==> config.mk <==
export PLATFORM = ihp-sg13g2
export DESIGN_NAME = alu_mc
export DESIGN_NICKNAME = d
export VERILOG_FILES = /design/src/rtl/alu_pkg.sv /design/src/rtl/alu_iter_unit.sv /design/src/rtl/alu_mc.sv
export SDC_FILE = /design/constraint.sdc
export NUM_CORES = 1
export LEC_CHECK = 0
export ABC_AREA = 0
export BUFFER_PORTS_ARGS = -buffer_cell sg13g2_buf_4
export CORE_ASPECT_RATIO = 0.7
export CORE_MARGIN = 35
export CORE_UTILIZATION = 55
export CTS_BUF_LIST = sg13g2_buf_16
export DETAILED_ROUTE_END_ITERATION = 16
export PLACE_DENSITY = 0.73
export SLEW_MARGIN = 0
export SYNTH_ARGS = -nofsm -noshare
export SYNTH_HDL_FRONTEND = slang
export SYNTH_HIERARCHICAL = 1
export SYNTH_SLANG_ARGS = --single-unit
==> constraint.sdc <==
create_clock -name clk -period 6.2 [get_ports clk]
set_input_delay 0 -clock clk [delete_from_list [all_inputs] [get_ports clk]]
set_output_delay 0 -clock clk [all_outputs]
set_load 0.02 [all_outputs]
==> src/rtl/alu_pkg.sv <==
// Shared opcode constants, FSM state type and opcode classification helpers
// for the multi-cycle ALU.
package alu_pkg;

  localparam logic [4:0] OP_ADD = 5'h00;
  localparam logic [4:0] OP_SUB = 5'h01;
  localparam logic [4:0] OP_MUL = 5'h02;
  localparam logic [4:0] OP_DIV = 5'h03;
  localparam logic [4:0] OP_MOD = 5'h04;
  localparam logic [4:0] OP_CMP = 5'h05;
  localparam logic [4:0] OP_AND = 5'h06;
  localparam logic [4:0] OP_OR  = 5'h07;
  localparam logic [4:0] OP_NOT = 5'h08;
  localparam logic [4:0] OP_MOV = 5'h09;
  localparam logic [4:0] OP_LSL = 5'h0A;
  localparam logic [4:0] OP_LSR = 5'h0B;
  localparam logic [4:0] OP_ASR = 5'h0C;
  localparam logic [4:0] OP_NOP = 5'h0D;

  typedef enum logic [1:0] {
    ST_IDLE = 2'd0,
    ST_BUSY = 2'd1,
    ST_DONE = 2'd2
  } state_t;

  // Opcodes that need the iterative mul/div datapath
  function automatic logic is_iter_op(input logic [4:0] op);
    return (op == OP_MUL) || (op == OP_DIV) || (op == OP_MOD);
  endfunction

  // Opcodes that produce a quotient or remainder
  function automatic logic is_div_op(input logic [4:0] op);
    return (op == OP_DIV) || (op == OP_MOD);
  endfunction

endpackage

==> src/rtl/alu_iter_unit.sv <==
// Iterative datapath: shift-add multiply (low WIDTH bits of the product) and
// unsigned restoring division, one step per clock, WIDTH steps per operation.
// o_done pulses for one cycle after the final step.
module alu_iter_unit #(
  parameter int WIDTH = 32
) (
  input  logic             clk,
  input  logic             rst,
  input  logic             i_start,
  input  logic             i_op_div,
  input  logic [WIDTH-1:0] i_a,
  input  logic [WIDTH-1:0] i_b,
  output logic             o_done,
  output logic [WIDTH-1:0] o_product,
  output logic [WIDTH-1:0] o_quotient,
  output logic [WIDTH-1:0] o_remainder
);

  localparam int CW = (WIDTH > 1) ? $clog2(WIDTH) : 1;
  localparam logic [CW-1:0] CNT_LAST = CW'(WIDTH - 1);

  // r_acc: product accumulator / partial remainder
  // r_opa: shifted multiplicand / dividend-becoming-quotient
  // r_opb: shifted multiplier / divisor
  logic [WIDTH-1:0] r_acc;
  logic [WIDTH-1:0] r_opa;
  logic [WIDTH-1:0] r_opb;
  logic [CW-1:0]    r_cnt;
  logic             r_busy;
  logic             r_div;
  logic             r_done;

  logic [WIDTH:0]   w_rem_sh;
  logic [WIDTH:0]   w_diff;
  logic [WIDTH-1:0] w_acc_nxt;
  logic [WIDTH-1:0] w_opa_nxt;
  logic [WIDTH-1:0] w_opb_nxt;

  // Next-step values for one multiply or restoring-divide iteration
  always_comb begin
    w_rem_sh = {r_acc, r_opa[WIDTH-1]};
    w_diff   = w_rem_sh - {1'b0, r_opb};
    if (r_div) begin
      if (!w_diff[WIDTH]) begin
        w_acc_nxt = w_diff[WIDTH-1:0];
        w_opa_nxt = {r_opa[WIDTH-2:0], 1'b1};
      end else begin
        w_acc_nxt = w_rem_sh[WIDTH-1:0];
        w_opa_nxt = {r_opa[WIDTH-2:0], 1'b0};
      end
      w_opb_nxt = r_opb;
    end else begin
      if (r_opb[0]) begin
        w_acc_nxt = r_acc + r_opa;
      end else begin
        w_acc_nxt = r_acc;
      end
      w_opa_nxt = {r_opa[WIDTH-2:0], 1'b0};
      w_opb_nxt = {1'b0, r_opb[WIDTH-1:1]};
    end
  end

  // Load operands on start, then step until the iteration count is exhausted
  always_ff @(posedge clk) begin
    if (rst) begin
      r_acc  <= {WIDTH{1'b0}};
      r_opa  <= {WIDTH{1'b0}};
      r_opb  <= {WIDTH{1'b0}};
      r_cnt  <= {CW{1'b0}};
      r_busy <= 1'b0;
      r_div  <= 1'b0;
      r_done <= 1'b0;
    end else if (i_start) begin
      r_acc  <= {WIDTH{1'b0}};
      r_opa  <= i_a;
      r_opb  <= i_b;
      r_cnt  <= {CW{1'b0}};
      r_busy <= 1'b1;
      r_div  <= i_op_div;
      r_done <= 1'b0;
    end else if (r_busy) begin
      r_acc <= w_acc_nxt;
      r_opa <= w_opa_nxt;
      r_opb <= w_opb_nxt;
      r_cnt <= r_cnt + 1'b1;
      if (r_cnt == CNT_LAST) begin
        r_busy <= 1'b0;
        r_done <= 1'b1;
      end else begin
        r_done <= 1'b0;
      end
    end else begin
      r_done <= 1'b0;
    end
  end

  assign o_done      = r_done;
  assign o_product   = r_acc;
  assign o_quotient  = r_opa;
  assign o_remainder = r_acc;

endmodule

==> src/rtl/alu_mc.sv <==
// Multi-cycle ALU with valid/ready handshakes. One operation outstanding:
// IDLE accepts, BUSY computes (one cycle, or WIDTH+1 for mul/div/mod),
// DONE holds the result until the consumer takes it.
module alu_mc
  import alu_pkg::*;
#(
  parameter int WIDTH = 32,
  parameter int SHW   = $clog2(WIDTH)
) (
  input  logic             clk,
  input  logic             rst,
  input  logic             in_valid,
  output logic             in_ready,
  input  logic [4:0]       alusignal,
  input  logic [WIDTH-1:0] a,
  input  logic [WIDTH-1:0] b,
  output logic             out_valid,
  input  logic             out_ready,
  output logic [WIDTH-1:0] res,
  output logic [1:0]       flags,
  output logic             err
);

  state_t           r_state;
  logic [4:0]       r_op;
  logic [WIDTH-1:0] r_a;
  logic [WIDTH-1:0] r_b;
  logic [WIDTH-1:0] r_res;
  logic [1:0]       r_flags;
  logic             r_err;
  logic             r_out_valid;

  logic             w_start;
  logic             w_b_zero;
  logic             w_big;
  logic [SHW-1:0]   w_shamt;
  logic             w_use_iter;
  logic             w_iter_done;
  logic [WIDTH-1:0] w_product;
  logic [WIDTH-1:0] w_quotient;
  logic [WIDTH-1:0] w_remainder;
  logic [WIDTH-1:0] w_iter_res;
  logic [WIDTH-1:0] w_res;
  logic             w_err;
  logic             w_flags_upd;
  logic [1:0]       w_flags;

  assign in_ready = (r_state == ST_IDLE) && !rst;

  // A zero divisor never enters the iterative unit; it completes in one cycle
  assign w_start = in_valid && in_ready && is_iter_op(alusignal) &&
                   !(is_div_op(alusignal) && (b == {WIDTH{1'b0}}));

  assign w_b_zero   = (r_b == {WIDTH{1'b0}});
  assign w_big      = |(r_b >> SHW);
  assign w_shamt    = r_b[SHW-1:0];
  assign w_use_iter = is_iter_op(r_op) && !(is_div_op(r_op) && w_b_zero);

  alu_iter_unit #(.WIDTH(WIDTH)) u_iter (
    .clk         (clk),
    .rst         (rst),
    .i_start     (w_start),
    .i_op_div    (is_div_op(alusignal)),
    .i_a         (a),
    .i_b         (b),
    .o_done      (w_iter_done),
    .o_product   (w_product),
    .o_quotient  (w_quotient),
    .o_remainder (w_remainder)
  );

  // Select the iterative result matching the captured opcode
  always_comb begin
    if (r_op == OP_MUL) begin
      w_iter_res = w_product;
    end else if (r_op == OP_DIV) begin
      w_iter_res = w_quotient;
    end else begin
      w_iter_res = w_remainder;
    end
  end

  // Single-cycle result, error and flag update from the captured operands
  always_comb begin
    w_res       = {WIDTH{1'b0}};
    w_err       = 1'b0;
    w_flags_upd = 1'b0;
    w_flags     = 2'b00;
    case (r_op)
      OP_ADD: w_res = r_a + r_b;
      OP_SUB: w_res = r_a - r_b;
      OP_MUL: w_res = {WIDTH{1'b0}};
      OP_DIV: begin
        w_res = {WIDTH{1'b1}};
        w_err = 1'b1;
      end
      OP_MOD: begin
        w_res = r_a;
        w_err = 1'b1;
      end
      OP_CMP: begin
        w_flags_upd = 1'b1;
        if ($signed(r_a) == $signed(r_b)) begin
          w_flags = 2'b01;
        end else if ($signed(r_a) > $signed(r_b)) begin
          w_flags = 2'b10;
        end else begin
          w_flags = 2'b00;
        end
      end
      OP_AND: w_res = r_a & r_b;
      OP_OR:  w_res = r_a | r_b;
      OP_NOT: w_res = ~r_a;
      OP_MOV: w_res = r_b;
      OP_LSL: begin
        if (w_big) w_res = {WIDTH{1'b0}};
        else       w_res = r_a << w_shamt;
      end
      OP_LSR: begin
        if (w_big) w_res = {WIDTH{1'b0}};
        else       w_res = r_a >> w_shamt;
      end
      OP_ASR: begin
        if (w_big) w_res = {WIDTH{r_a[WIDTH-1]}};
        else       w_res = $unsigned($signed(r_a) >>> w_shamt);
      end
      OP_NOP: w_res = {WIDTH{1'b0}};
      default: begin
        w_err       = 1'b1;
        w_flags_upd = 1'b1;
        w_flags     = 2'b00;
      end
    endcase
  end

  // Control FSM with registered result, flags, error and out_valid
  always_ff @(posedge clk) begin
    if (rst) begin
      r_state     <= ST_IDLE;
      r_op        <= 5'h00;
      r_a         <= {WIDTH{1'b0}};
      r_b         <= {WIDTH{1'b0}};
      r_res       <= {WIDTH{1'b0}};
      r_flags     <= 2'b00;
      r_err       <= 1'b0;
      r_out_valid <= 1'b0;
    end else begin
      case (r_state)
        ST_IDLE: begin
          if (in_valid) begin
            r_op    <= alusignal;
            r_a     <= a;
            r_b     <= b;
            r_state <= ST_BUSY;
          end else begin
            r_state <= ST_IDLE;
          end
        end
        ST_BUSY: begin
          if (w_use_iter) begin
            if (w_iter_done) begin
              r_res       <= w_iter_res;
              r_err       <= 1'b0;
              r_out_valid <= 1'b1;
              r_state     <= ST_DONE;
            end else begin
              r_state <= ST_BUSY;
            end
          end else begin
            r_res       <= w_res;
            r_err       <= w_err;
            r_out_valid <= 1'b1;
            r_state     <= ST_DONE;
            if (w_flags_upd) begin
              r_flags <= w_flags;
            end else begin
              r_flags <= r_flags;
            end
          end
        end
        ST_DONE: begin
          if (out_ready) begin
            r_out_valid <= 1'b0;
            r_state     <= ST_IDLE;
          end else begin
            r_state <= ST_DONE;
          end
        end
        default: begin
          r_out_valid <= 1'b0;
          r_state     <= ST_IDLE;
        end
      endcase
    end
  end

  assign out_valid = r_out_valid;
  assign res       = r_res;
  assign flags     = r_flags;
  assign err       = r_err;

endmodule
# Word level (Yosys, flattened, before mapping)

Cells that the tools add are included.

Bitwise logic cells: 7
Equality and inequality tests: 24
Multiplexer cells: 37
Reductions and logical operators: 33
Shift-type cells: 3
Add/subtract/negate cells: 5
Order comparisons: 1

Operators with widths:

| kind                                                            | count |
|---|---|
| 32-bit 2-to-1 mux                                               | 15 |
| 32-bit one-hot mux with 11 select lines                         | 1 |
| 32-bit adder                                                    | 2 |
| 32-bit logical NOT                                              | 2 |
| 33-bit by 32-bit subtractor with 33-bit output                  | 1 |
| 32-bit bitwise AND                                              | 1 |
| 32-bit == test                                                  | 1 |
| 32-bit greater-than comparator                                  | 1 |
| 32-bit NOT                                                      | 1 |
| 32-bit bitwise OR                                               | 1 |
| 32-bit by 5-bit left shift with 32-bit output                   | 1 |
| 32-bit by 5-bit >> shifter with 32-bit output                   | 1 |
| 32-bit by 5-bit >>> shifter with 32-bit output                  | 1 |
| 32-bit subtractor                                               | 1 |
| 5-bit by 4-bit == test with 1-bit output, second input constant | 6 |
| 27-bit OR reduction                                             | 1 |
| 5-bit by 3-bit == test with 1-bit output, second input constant | 5 |
| 5-bit by 2-bit == test with 1-bit output, second input constant | 4 |
| 1-bit 2-to-1 mux                                                | 13 |
| 13-bit OR reduction                                             | 1 |
| 2-bit 2-to-1 mux                                                | 6 |
| 12-bit OR reduction                                             | 1 |
| 2-bit AND reduction                                             | 4 |
| 1-bit logical AND                                               | 7 |
| 19 further kinds                                                | 32 |

Input bits: 73
Output and inout bits: 37
Bits in registers: 211

# Logic depth before layout (Yosys ltp)

Gate-level depths: netlist (run 1).

Depth after elaboration: 7
Gate-level depth with buffers: 17

# Hierarchy

The synthesis (run 1) kept the hierarchy.

Modules (own cells, without submodules):

| module        | cells each | sequential area each (um^2) | area an instance (um^2) | instances |
|---|---|---|---|---|
| alu_mc        | 2295       | 5241.8                      | 26769.1                 | 1 |
| alu_iter_unit | 1384       | 5094.8                      | 16678.9                 | 1 |

# Worst setup path after synthesis (run 1)

Ideal clock, no wire load.

Path type: register -> register
Start: register u_iter.r_acc[14] (netlist: u_iter/o_product[14])
End: register u_iter.r_acc[17] (netlist: u_iter/o_product[17])
Setup time: 139 ps
Slack: 3908 ps
Stages on the path, launching flop included: 18
Data arrival time: 2153 ps
Period minus slack after synthesis: 2292 ps
Path through: dfrbpq_1 buf_4 xor2_1 nor4_2 and4_1 buf_2 nand4_1 a21oi_2 a22oi_1 o21ai_1 o21ai_1 and3_1 buf_4 nor3_2 buf_8 nand3_1 xnor2_1 a221oi_1

Cells in the longest elaborated chain, start to end: 3

Ends and longest elaborated chain:

| element                                                                        | line                                     | source |
|---|---|---|
| start, declared                                                                | alu_iter_unit.sv:25                      | `logic [WIDTH-1:0] r_acc;` |
| start signal, assigned                                                         | alu_iter_unit.sv:66                      | `r_acc <= {WIDTH{1'b0}};` |
| start signal, assigned                                                         | alu_iter_unit.sv:74                      | `r_acc <= {WIDTH{1'b0}};` |
| start signal, assigned                                                         | alu_iter_unit.sv:82                      | `r_acc <= w_acc_nxt;` |
| 33-bit by 32-bit subtractor with 33-bit output or 32-bit adder (tied branches) | alu_iter_unit.sv:42, alu_iter_unit.sv:54 |  |
| 32-bit 2-to-1 mux, on equally long branches                                    | alu_iter_unit.sv:44, alu_iter_unit.sv:53 |  |
| 32-bit 2-to-1 mux (*)                                                          | alu_iter_unit.sv:43                      | `if (r_div) begin` |

Mark *: on every way between the ends. The rest lies on a longest branch, timed or not. The select of a mux whose other input is x is not followed.
A chain may end at the register's enable or synchronous reset.

# Final worst setup path (run 1)

Start: register r_b[1]
End: register r_res[5] (netlist: res[5])

Cells in the longest elaborated chain, start to end: 6

Ends and longest elaborated chain:

| element                                                                   | line          | source |
|---|---|---|
| start, declared                                                           | alu_mc.sv:27  | `logic [WIDTH-1:0] r_b;` |
| start signal, assigned                                                    | alu_mc.sv:142 | `r_b <= {WIDTH{1'b0}};` |
| parallel branches: the longest is 6 deep, another holds 32-bit subtractor | n/a           |  |
| end signal, assigned                                                      | alu_mc.sv:143 | `r_res <= {WIDTH{1'b0}};` |
| end signal, assigned                                                      | alu_mc.sv:162 | `r_res <= w_iter_res;` |
| end signal, assigned                                                      | alu_mc.sv:170 | `r_res <= w_res;` |
| end, declared                                                             | alu_mc.sv:28  | `logic [WIDTH-1:0] r_res;` |

Several ways; the timed one is not identified.

==> impl_metrics.json, run 1 <==
{
  "status": "finished, final reports clean",
  "drtIter0Drc": 2509,
  "r2r_cells": 20,
  "drc": 0,
  "port_buffers": 109,
  "critical_path_required_ns": 6.34,
  "postCtsSetupBuffers": 0,
  "die_w_microns": 405.9,
  "grt_max_degree": 9,
  "drive_gt1_share_pct": 4.527,
  "ys_warn_count": 4,
  "synth_ff_type": "dfrbpq_1",
  "post-route-min-period_ns": 3.452,
  "antenna_found_initial": 0,
  "hold_depth": 2,
  "clk_pin_slew_ns": 0.03,
  "worst_slack_ns": 2.748,
  "power_density_nw_per_um2": 90.67,
  "holdWs_ns": 0.2992,
  "num_tap_cells": 0,
  "ys_seq_area_share_pct": 23.79,
  "avgViaCountPerCell": 6.933,
  "cp-start-kind": "flop",
  "io_pins": 110,
  "grt_pass1_vias": 26314,
  "power.leakage_uw": 2.068,
  "cp-end-kind": "flop",
  "fanout_violations": 0,
  "clk_path_buf_depth": 3,
  "hold_class": "reg -> reg",
  "numCtsBuffers": 32,
  "maxSlewHeadroom_pct": 64.48,
  "synth_top_cell_area_share_pct": 23.79,
  "yosysMostFrequentCell": "nand2_1",
  "yosys.area.top_type": "dfrbpq_1",
  "grt_pass1_wl_microns": 193100,
  "clkSinkCount": 211,
  "cts_root_buf": "buf_16",
  "gp_congestion": 0.6247,
  "synth.avg_cell_area_sq_um": 11.81,
  "htreeDepth": 2,
  "fp.dieArea_sq_um": 123900,
  "cts_tree": "done",
  "ir_drop_v": 0.003935,
  "firstDrtPassIters": 6,
  "layout_worst_path_cycle_share_pct": 55.68,
  "num_vias": 27871,
  "cp_max_fo": 8,
  "fin_nets": 4093,
  "postCtsHoldBufs": 72,
  "clk-insertion-delay-late_ns": 0.27,
  "drv_slew": 0,
  "syn_area_sq_um": 43450,
  "coreArea_sq_um": 77360,
  "fill_cells": 4329,
  "antennaDiodeCount": 0,
  "yosysUniqueCellTypes": 42,
  "drv_cap": 0,
  "finalHoldViolCount": 0,
  "finalWirelength_microns": 131300,
  "start_util_pct": 56.16,
  "routedWlPerCell_microns": 32.67,
  "post-place-ws_ns": 2.937,
  "setup_violations": 0,
  "synthTopCellsByCount": "515 x nand2_1, 456 x a21oi_1, 409 x nor2_1",
  "arrival_ns": 3.59,
  "ys_ff_latch": 211,
  "overflow": 0,
  "ctsResizeCount": 0,
  "worst_slew_pin_slew_ns": 0.8907,
  "clock_skew_ns": 0.01122,
  "crit_type": "reg -> reg",
  "die_h_microns": 305.2,
  "place_hpwl_microns": 109200,
  "area_growth_pct": 9.947,
  "max_freq_mhz": 289.7,
  "rsz0062_at_grt": "no",
  "grt_usage_pct": 13.18,
  "tns_ns": 0,
  "row_count": 61,
  "netlist_instances": 3679,
  "drtAntennaViolNets": 0,
  "synthTopCellsByArea": "dfrbpq_1 24%, a21oi_1 9.5%, nand2_1 8.6%, o21ai_1 7.2%, nor2_1 6.8%"
}
==> logic make-up (layout without fill, tap and decap cells) <==
logic type / after synthesis / after routing / share of synthesized area (%)
xor gates and xnor gates: 137 / 137 / 4.577
muxes: 147 / 147 / 6.690
AOI/OAI and AO/OA: 1021 / 1021 / 23.15
other: 2 / 211 / 0.03341
and+or+nand+nor: 1601 / 1601 / 30.84
DFF: 211 / 211 / 23.79
buffers and inverters: 560 / 692 / 10.92
==> final timing paths <==
check / start / to / slack (ns)
worst max-delay path: r_b[1]$_SDFFE_PP0P_ / res[5]$_SDFFE_PP0P_ / 2.75
worst min-delay path: res[18]$_SDFFE_PP0P_ / res[18]$_SDFFE_PP0P_ / 0.30
worst max register to register: r_b[1]$_SDFFE_PP0P_ / res[5]$_SDFFE_PP0P_ / 2.75
worst min register to register: res[18]$_SDFFE_PP0P_ / res[18]$_SDFFE_PP0P_ / 0.30
==> layer usage <==
layer	share of wire [%]	global-route usage (%)	routed length (microns)	vias up
Metal1	-	-	-	13163
Metal2	41	28.08	54500	12771
Metal3	49	23.91	64230	1791
Metal4	8.1	0.7093	10680	146
Metal5	1.5	0.3728	1919	-
==> flip-flops by register name (all words and copies together) (netlist names) <==
name,count
res,32
u_iter/r_div,1
err,1
r_b,32
out_valid,1
u_iter/r_cnt,5
r_a,32
r_op,5
u_iter/o_quotient,32
r_state,2
u_iter/r_opb,32
flags,2
u_iter/r_busy,1
u_iter/o_product,32
u_iter/o_done,1
==> through the flow <==
stage | std cells | util, % | total power, uW | instance area [sq um]
after detailed placement | 3914 | 58.24 | 3020 | 45060
after CTS | 4020 | 61.75 | 4292 | 47770
after global routing | 4020 | 61.75 | 4458 | 47770
final | 4020 | 61.75 | 4331 | 47770
after global placement | 3914 | 58.24 | 2998 | 45060
after floorplan | 3888 | - | 2724 | 44970
==> critical path, cell delays in order (launching register included) <==
cell	delay [ns]
dfrbpq_1	0.25
buf_1	0.18
buf_1	0.19
buf_1	0.20
buf_1	0.21
buf_1	0.21
buf_1	0.20
buf_1	0.19
buf_1	0.18
nor2b_1	0.17
nor2_1	0.08
mux2_1	0.16
mux2_1	0.17
nand3_1	0.07
o21ai_1	0.13
nand2_1	0.07
nand3_1	0.08
nor3_1	0.29
a221oi_1	0.16
a21oi_1	0.10
nor2_1	0.04
==> power breakdown <==
group / internal [uW] / switching, uW
Sequential: 1910 / 50.5
Clock: 798 / 449
Combinational: 416 / 702
Total: 3130 / 1200
==> layout by cell type (no fill, tap or decap), types with 34 or more instances in the layout <==
| master | Yosys | layout |
|---|---|---|
| nand2b_1 | 98 | 98 |
| dlygate4sd3_1 | 0 | 72 |
| buf_1 | 311 | 356 |
| a21oi_1 | 456 | 456 |
| a21o_1 | 50 | 50 |
| a221oi_1 | 82 | 82 |
| nand3_1 | 121 | 121 |
| nor2b_1 | 92 | 92 |
| xor2_1 | 47 | 47 |
| buf_16 | 3 | 34 |
| a22oi_1 | 86 | 86 |
| buf_4 | 32 | 109 |
| and2_1 | 73 | 73 |
| nand2_1 | 515 | 515 |
| dfrbpq_1 | 211 | 211 |
| tiehi | 2 | 211 |
| or2_1 | 45 | 45 |
| xnor2_1 | 90 | 90 |
| inv_1 | 117 | 117 |
| o21ai_1 | 344 | 344 |
| nor3_1 | 82 | 82 |
| nand4_1 | 46 | 46 |
| nor2_1 | 409 | 409 |
| mux2_1 | 135 | 135 |
==> cell type report <==
cell class | count | area, sq um | share of cell area [%]
Clock buffer | 34 | 1542 | 3.228
Inverter | 121 | 665.9 | 1.394
Multi-Input combinational cell | 2906 | 28360 | 59.35
Sequential cell | 211 | 10340 | 21.64
Tie cell | 211 | 1531 | 3.205
Timing Repair Buffer | 537 | 5342 | 11.18
(Power assumes the default switching activity.)
==> inputs of run 2 (changes only) <==
--- a/config.mk
+++ b/config.mk
@@ -5,14 +5,14 @@
 export SDC_FILE = /design/constraint.sdc
 export NUM_CORES = 1
 export LEC_CHECK = 0
-export ABC_AREA = 0
+export ABC_AREA = 1
 export BUFFER_PORTS_ARGS = -buffer_cell sg13g2_buf_4
 export CORE_ASPECT_RATIO = 0.7
 export CORE_MARGIN = 35
 export CORE_UTILIZATION = 55
 export CTS_BUF_LIST = sg13g2_buf_16
 export DETAILED_ROUTE_END_ITERATION = 16
-export PLACE_DENSITY = 0.73
+export PLACE_DENSITY = 0.76
 export SLEW_MARGIN = 0
 export SYNTH_ARGS = -nofsm -noshare
 export SYNTH_HDL_FRONTEND = slang
==> constraint.sdc (replaced) <==
create_clock -name clk -period 2.8 [get_ports clk]
set_input_delay 0 -clock clk [delete_from_list [all_inputs] [get_ports clk]]
set_output_delay 0 -clock clk [all_outputs]
set_load 0.02 [all_outputs]
==> run 2 against run 1 <==
The flow now finishes with violations (setup timing); clock power increased by 120%; first-iteration DRC count grew 8.1%; wire length is 3.9% higher; area after synthesis fell by 10%; final area is 3.8% higher; critical path depth is 22 higher; count of clock-buffer cells in the layout stayed put; clock skew is 0.00050 ns higher; non-clock buffer count is 459 higher; critical endpoint is now u_iter/o_product[14]$_SDFFE_PP0P_; sequential power increased by 120%; power up 150%.
==> impl_metrics.json, run 2 <==
{
  "status": "finished, violations left",
  "violations": "setup timing",
  "routedWlPerCell_microns": 30.15,
  "critical_path_required_ns": 2.94,
  "power_density_nw_per_um2": 214.1,
  "tns_ns": -22.44,
  "cp-endpoint": "u_iter/o_product[14]$_SDFFE_PP0P_",
  "cp-end-kind": "flop",
  "die_h_microns": 292.8,
  "setup_violations": 33,
  "crit_top_cell": "buf_1",
  "area_growth_pct": 27.19,
  "final_cell_mix": "751 x buf_1, 573 x nand2_1, 458 x a21oi_1, 400 x inv_1, 370 x o21ai_1",
  "critPathBufInv": 24,
  "maxSlewHeadroom_pct": 76.29,
  "r2r_slack_ns": -0.88,
  "worst_slack_ns": -0.8805,
  "cp_top_family": "buffers and inverters",
  "worstReg2RegEnd": "u_iter/o_product[14]$_SDFFE_PP0P_",
  "drv_cap": 0,
  "ys_seq_area_share_pct": 26.51,
  "numCtsBuffers": 32,
  "cts_tree": "done",
  "arrival_ns": 3.82,
  "grt_max_degree": 9,
  "ys_warn_count": 4,
  "max_freq_mhz": 271.7,
  "grt_pass1_wl_microns": 195100,
  "clk_path_buf_depth": 3,
  "io_pins": 110,
  "r2r_cells": 42,
  "critPathMaxStageDelay_ns": 0.18,
  "power.leakage_uw": 1.592,
  "coreArea_sq_um": 69670,
  "fin_area_sq_um": 49590,
  "fanout_violations": 0,
  "drive_gt1_share_pct": 10.41,
  "port_buffers": 109,
  "cp_max_fo": 3,
  "fill_cells": 3340,
  "final_common_cell": "buf_1",
  "crit_type": "reg -> reg",
  "clkSinkCount": 211,
  "synthTopCellsByArea": "dfrbpq_1 27%, a21oi_1 12%, nand2_1 11%, o21ai_1 8.6%, nor2_1 5.7%",
  "place_hpwl_microns": 98640,
  "layout_worst_path_cycle_share_pct": 131.4,
  "synthTopCellsByCount": "615 x nand2_1, 497 x a21oi_1, 404 x inv_1",
  "firstDrtPassIters": 5,
  "htreeDepth": 2,
  "num_tap_cells": 0,
  "avgViaCountPerCell": 6.663,
  "cp-start-kind": "flop",
  "crit_cells": 42,
  "antenna_found_initial": 0,
  "die_w_microns": 388.2,
  "overflow": 0,
  "finalHoldViolCount": 0,
  "finalWirelength_microns": 136500,
  "metal4_usage_pct": 2.932,
  "yosys.area.top_type": "dfrbpq_1",
  "hold_depth": 3,
  "yosysUniqueCellTypes": 36,
  "synth.avg_cell_area_sq_um": 10.87,
  "worst_slew_pin_slew_ns": 0.5945,
  "row_count": 58,
  "netlist_instances": 3586,
  "hold_class": "in -> reg",
  "rsz0062_at_grt": "yes",
  "syn_area_sq_um": 38990,
  "ys_ff_latch": 211,
  "yosysMostFrequentCell": "nand2_1",
  "ir_drop_v": 0.009803,
  "fp.dieArea_sq_um": 113700,
  "gp_congestion": 0.6066,
  "grt_pass1_vias": 27755,
  "grt.busiest_layer": "Metal2",
  "use_metal3_pct": 23.58,
  "crit_slowest_cell": "dfrbpq_2",
  "antennaDiodeCount": 0,
  "grt_usage_pct": 14.55,
  "drtIter0Drc": 2713,
  "synth_ff_type": "dfrbpq_1",
  "fin_nets": 4599,
  "post-route-min-period_ns": 3.681,
  "synth_top_cell_area_share_pct": 26.51,
  "clk_pin_slew_ns": 0.03,
  "use_metal2_pct": 32.46,
  "cts_root_buf": "buf_16",
  "drtAntennaViolNets": 0,
  "crit_start": "u_iter/o_product[0]$_SDFFE_PP0P_",
  "drv_slew": 0,
  "final_util_pct": 71.19,
  "dpl_cell_area_sq_um": 42930,
  "r2r-start": "u_iter/o_product[0]$_SDFFE_PP0P_",
  "start_util_pct": 55.97,
  "clock_skew_ns": 0.01173,
  "clk-insertion-delay-late_ns": 0.26,
  "drc": 0,
  "num_vias": 30158
}
-- run 2: changes by cell type in the layout (fill, tap and decap cells not counted), moves of 100 or more --
cell / delta
nand2_2: +145
mux2_1: -111
nand3_1: +100
buf_1: +395
nor2_1: -111
inv_1: +283
-- run 2: cells by family after synthesis --
group,Yosys count,share of synthesized area (%)
multiplexers,24,1.117
buffers and inverters,722,12.66
XOR/XNOR,45,1.675
flip-flops,211,26.51
AND/OR/NAND/NOR,1580,33.62
other,2,0.03723
AO/OA/AOI/OAI,1002,24.38
-- run 2: layout make-up --
cell class                      instances  area (sq um)  area share [%]
Timing Repair Buffer                  996          9620           19.40
Tie cell                              211          1531           3.088
Multi-Input combinational cell       2651         24130           48.66
Sequential cell                       211         10350           20.88
Inverter                              423          2415           4.869
Clock buffer                           34          1542           3.110
-- run 2: how the worst min path moves through the flow --
stage | startpoint | endpoint | slack, ns
CTS | b[4] | r_b[4]$_SDFFE_PP0P_ | 0.001
finish | b[4] | r_b[4]$_SDFFE_PP0P_ | 0.03
floorplan | rst | flags[0]$_SDFFE_PP0P_ | 0.12
global placement | b[21] | r_b[21]$_SDFFE_PP0P_ | 0.23
global route | a[3] | u_iter/o_quotient[3]$_SDFFE_PP0P_ | 0.007
detailed placement | a[8] | r_a[8]$_SDFFE_PP0P_ | 0.22
-- run 2: power breakdown --
group	switching, uW	internal [uW]
Clock	1010	1770
Combinational	1970	1520
Sequential	117	4230
-- run 2: what timing repair did --
item	CTS	global route
hold endpoints to repair	91	0
resized for setup	82	91
hold buffers	65	0
endpoints found under the setup margin	35	69
pin swaps	22	53
setup buffers	303	137
-- run 2: routing by layer --
layer,up-vias,routed length (microns)
Metal5,-,1764
Metal4,177,21360
Metal3,2743,58900
Metal2,13625,54450
Metal1,13613,-
-- run 2: through the flow --
step                      power [uW]  hold slack [ns]  worst slack, ns  instances
after global routing           10930         0.007335           -1.054       4526
after detailed placement        6706           0.2250          -0.4473       4039
after floorplan                 5913           0.1196          0.06389       3795
final                          10620          0.02634          -0.8805       4526
after global placement          6645           0.2298          -0.2419       4039
after CTS                      10060         0.001414          -0.2998       4428
-- run 2: worst reg2reg max path, delay by kind of cell (launching register included) --
kind                   cells  stage delay, ns
AOI/OAI and AO/OA          5            0.40
buffers and inverters     24            1.88
DFF                        1            0.18
and+or+nand+nor           13            1.11
==> inputs of run 3 (changes only) <==
--- a/config.mk
+++ b/config.mk
@@ -5,14 +5,13 @@
 export SDC_FILE = /design/constraint.sdc
 export NUM_CORES = 1
 export LEC_CHECK = 0
-export ABC_AREA = 1
 export BUFFER_PORTS_ARGS = -buffer_cell sg13g2_buf_4
 export CORE_ASPECT_RATIO = 0.7
 export CORE_MARGIN = 35
 export CORE_UTILIZATION = 55
 export CTS_BUF_LIST = sg13g2_buf_16
 export DETAILED_ROUTE_END_ITERATION = 16
-export PLACE_DENSITY = 0.76
+export PLACE_DENSITY = 0.75
 export SLEW_MARGIN = 0
 export SYNTH_ARGS = -nofsm -noshare
 export SYNTH_HDL_FRONTEND = slang
==> run 3 against run 2 <==
The flow still finishes with violations (setup timing); count of clock-buffer cells in the layout is the same; maximum frequency grew 31%; critical path type unchanged; largest power group unchanged; non-clock buffer count shrank 360; largest cell class unchanged; worst setup slack gained 0.87 ns; die area grew 9.0%.
==> impl_metrics.json, run 3 (synthesis gave the netlist of run 1 again) <==
{
  "status": "finished, violations left",
  "violations": "setup timing",
  "drtAntennaViolNets": 0,
  "r2r-start": "u_iter/o_product[13]$_SDFFE_PP0P_",
  "gp_congestion": 0.6161,
  "cp_top_family": "simple AND/OR/NAND/NOR gates",
  "cp-start-kind": "flop",
  "final_common_cell": "nand2_1",
  "final_util_pct": 62.84,
  "finalHoldViolCount": 0,
  "ir_drop_v": 0.02083,
  "clock_skew_ns": 0.01070,
  "grt_pass1_wl_microns": 188500,
  "setup_violations": 1,
  "drv_slew": 0,
  "fanout_violations": 0,
  "coreArea_sq_um": 77360,
  "clk_pin_slew_ns": 0.03,
  "drtIter0Drc": 2438,
  "hold_class": "in -> reg",
  "worst_slew_pin_slew_ns": 0.9386,
  "routedWlPerCell_microns": 31.39,
  "maxSlewHeadroom_pct": 62.57,
  "r2r_cells": 15,
  "arrival_ns": 2.94,
  "num_tap_cells": 0,
  "drive_gt1_share_pct": 5.365,
  "power_density_nw_per_um2": 198.0,
  "worstReg2RegEnd": "u_iter/o_product[0]$_SDFFE_PP0P_",
  "r2r_slack_ns": -0.007,
  "layout.cells.non_filler": 4119,
  "grt_usage_pct": 12.89,
  "power.leakage_uw": 2.006,
  "row_count": 61,
  "crit_start": "u_iter/o_product[13]$_SDFFE_PP0P_",
  "io_pins": 110,
  "max_freq_mhz": 356.3,
  "drc": 0,
  "crit_type": "reg -> reg",
  "crit_cells": 15,
  "worst_slack_ns": -0.007009,
  "fp.dieArea_sq_um": 123900,
  "dp.cells": 4007,
  "cp-end-kind": "flop",
  "antenna_found_initial": 0,
  "grt_pass1_vias": 26464,
  "finalWirelength_microns": 129300,
  "num_vias": 27766,
  "final_cell_mix": "515 x nand2_1, 456 x a21oi_1, 421 x buf_1, 409 x nor2_1, 344 x o21ai_1",
  "htreeDepth": 2,
  "area_growth_pct": 11.88,
  "cts_root_buf": "buf_16",
  "grt_max_degree": 9,
  "clk-insertion-delay-late_ns": 0.27,
  "place_hpwl_microns": 106900,
  "crit_chain": "xor2_1, nor4_2, and4_1, nand4_1, a21oi_2, a22oi_1, o21ai_1, o21ai_1, and3_2, nor3_2, buf_4, buf_1, a21oi_1, o21ai_1, a21oi_1",
  "critPathMaxStageDelay_ns": 0.33,
  "crit_top_cell": "o21ai_1",
  "clkSinkCount": 211,
  "overflow": 0,
  "port_buffers": 109,
  "cts_tree": "done",
  "post-route-min-period_ns": 2.807,
  "cp_max_fo": 8,
  "crit_slowest_cell": "nand4_1",
  "cp-endpoint": "u_iter/o_product[0]$_SDFFE_PP0P_",
  "start_util_pct": 56.16,
  "clk_path_buf_depth": 3,
  "drv_cap": 0,
  "firstDrtPassIters": 5,
  "fin_nets": 4192,
  "antennaDiodeCount": 0,
  "die_h_microns": 305.2,
  "layout_worst_path_cycle_share_pct": 100.3,
  "avgViaCountPerCell": 6.741,
  "numCtsBuffers": 32,
  "critical_path_required_ns": 2.94,
  "die_w_microns": 405.9,
  "critPathBufInv": 2
}
[run 3: changes by cell type in the layout (fill, tap and decap cells not counted), sizes merged, moves of 99 or more]
cell,change
buf,-366
nor2,+99
mux2,+111
inv,-302
nand2,-203
nand3,-100
[run 3: what timing repair did]
| action | 4_1_cts | 5_1_grt |
|---|---|---|
| endpoints found under the setup margin | 0 | 30 |
| endpoints found under the hold margin | 122 | 0 |
| setup buffers | 0 | 7 |
| hold buffers | 71 | 0 |
| gates resized for setup | 0 | 7 |
[run 3: worst min-delay path by stage]
stage,start,to,slack [ns],depth (start not counted)
after floorplan,a[0],r_a[0]$_SDFFE_PP0P_,0.11,2
after global placement,alusignal[4],r_op[4]$_SDFFE_PP0P_,0.18,3
after detailed placement,alusignal[3],r_op[3]$_SDFFE_PP0P_,0.18,3
after CTS,rst,res[26]$_SDFFE_PP0P_,0.07,3
after global routing,rst,res[26]$_SDFFE_PP0P_,0.08,3
final,rst,res[26]$_SDFFE_PP0P_,0.12,3
[run 3: metrics by stage]
step	TNS [ns]	area [sq um]	total power, uW	hold slack [ns]	setup WS, ns
after floorplan	0	44970	6030	0.1058	0.5077
after global placement	0	45840	6708	0.1801	0.1899
after detailed placement	0	45840	6730	0.1823	0.04873
after CTS	0	48540	9520	0.06740	0.02433
after global routing	-0.2134	48620	9902	0.08062	-0.03659
final	-0.007009	48620	9626	0.1243	-0.007009
[run 3: where the power goes]
group	total [uW]	switching [uW]	internal (uW)
combinational	2540	1560	976
sequential	4350	105	4240
clock	2740	974	1770
[run 3: layout make-up]
type	count	area, sq um
Fill cell	4358	28750
Multi-Input combinational cell	2906	28360
Sequential cell	211	10340
Timing Repair Buffer	636	6178
Clock buffer	34	1542
Tie cell	211	1531
Inverter	121	665.9
[run 3: routing by layer]
metal | vias to the layer above | global-route usage (%) | wire length [microns]
Metal1 | 13357 | - | -
Metal2 | 12874 | 26.21 | 52530
Metal3 | 1411 | 24.51 | 65780
Metal4 | 124 | 0.3981 | 8775
Metal5 | - | 0.4790 | 2204
[run 3: tightest hold or removal path, stage by stage]
cell,delay (ns)
buf_4,0.10
buf_1,0.15
a21oi_1,0.06
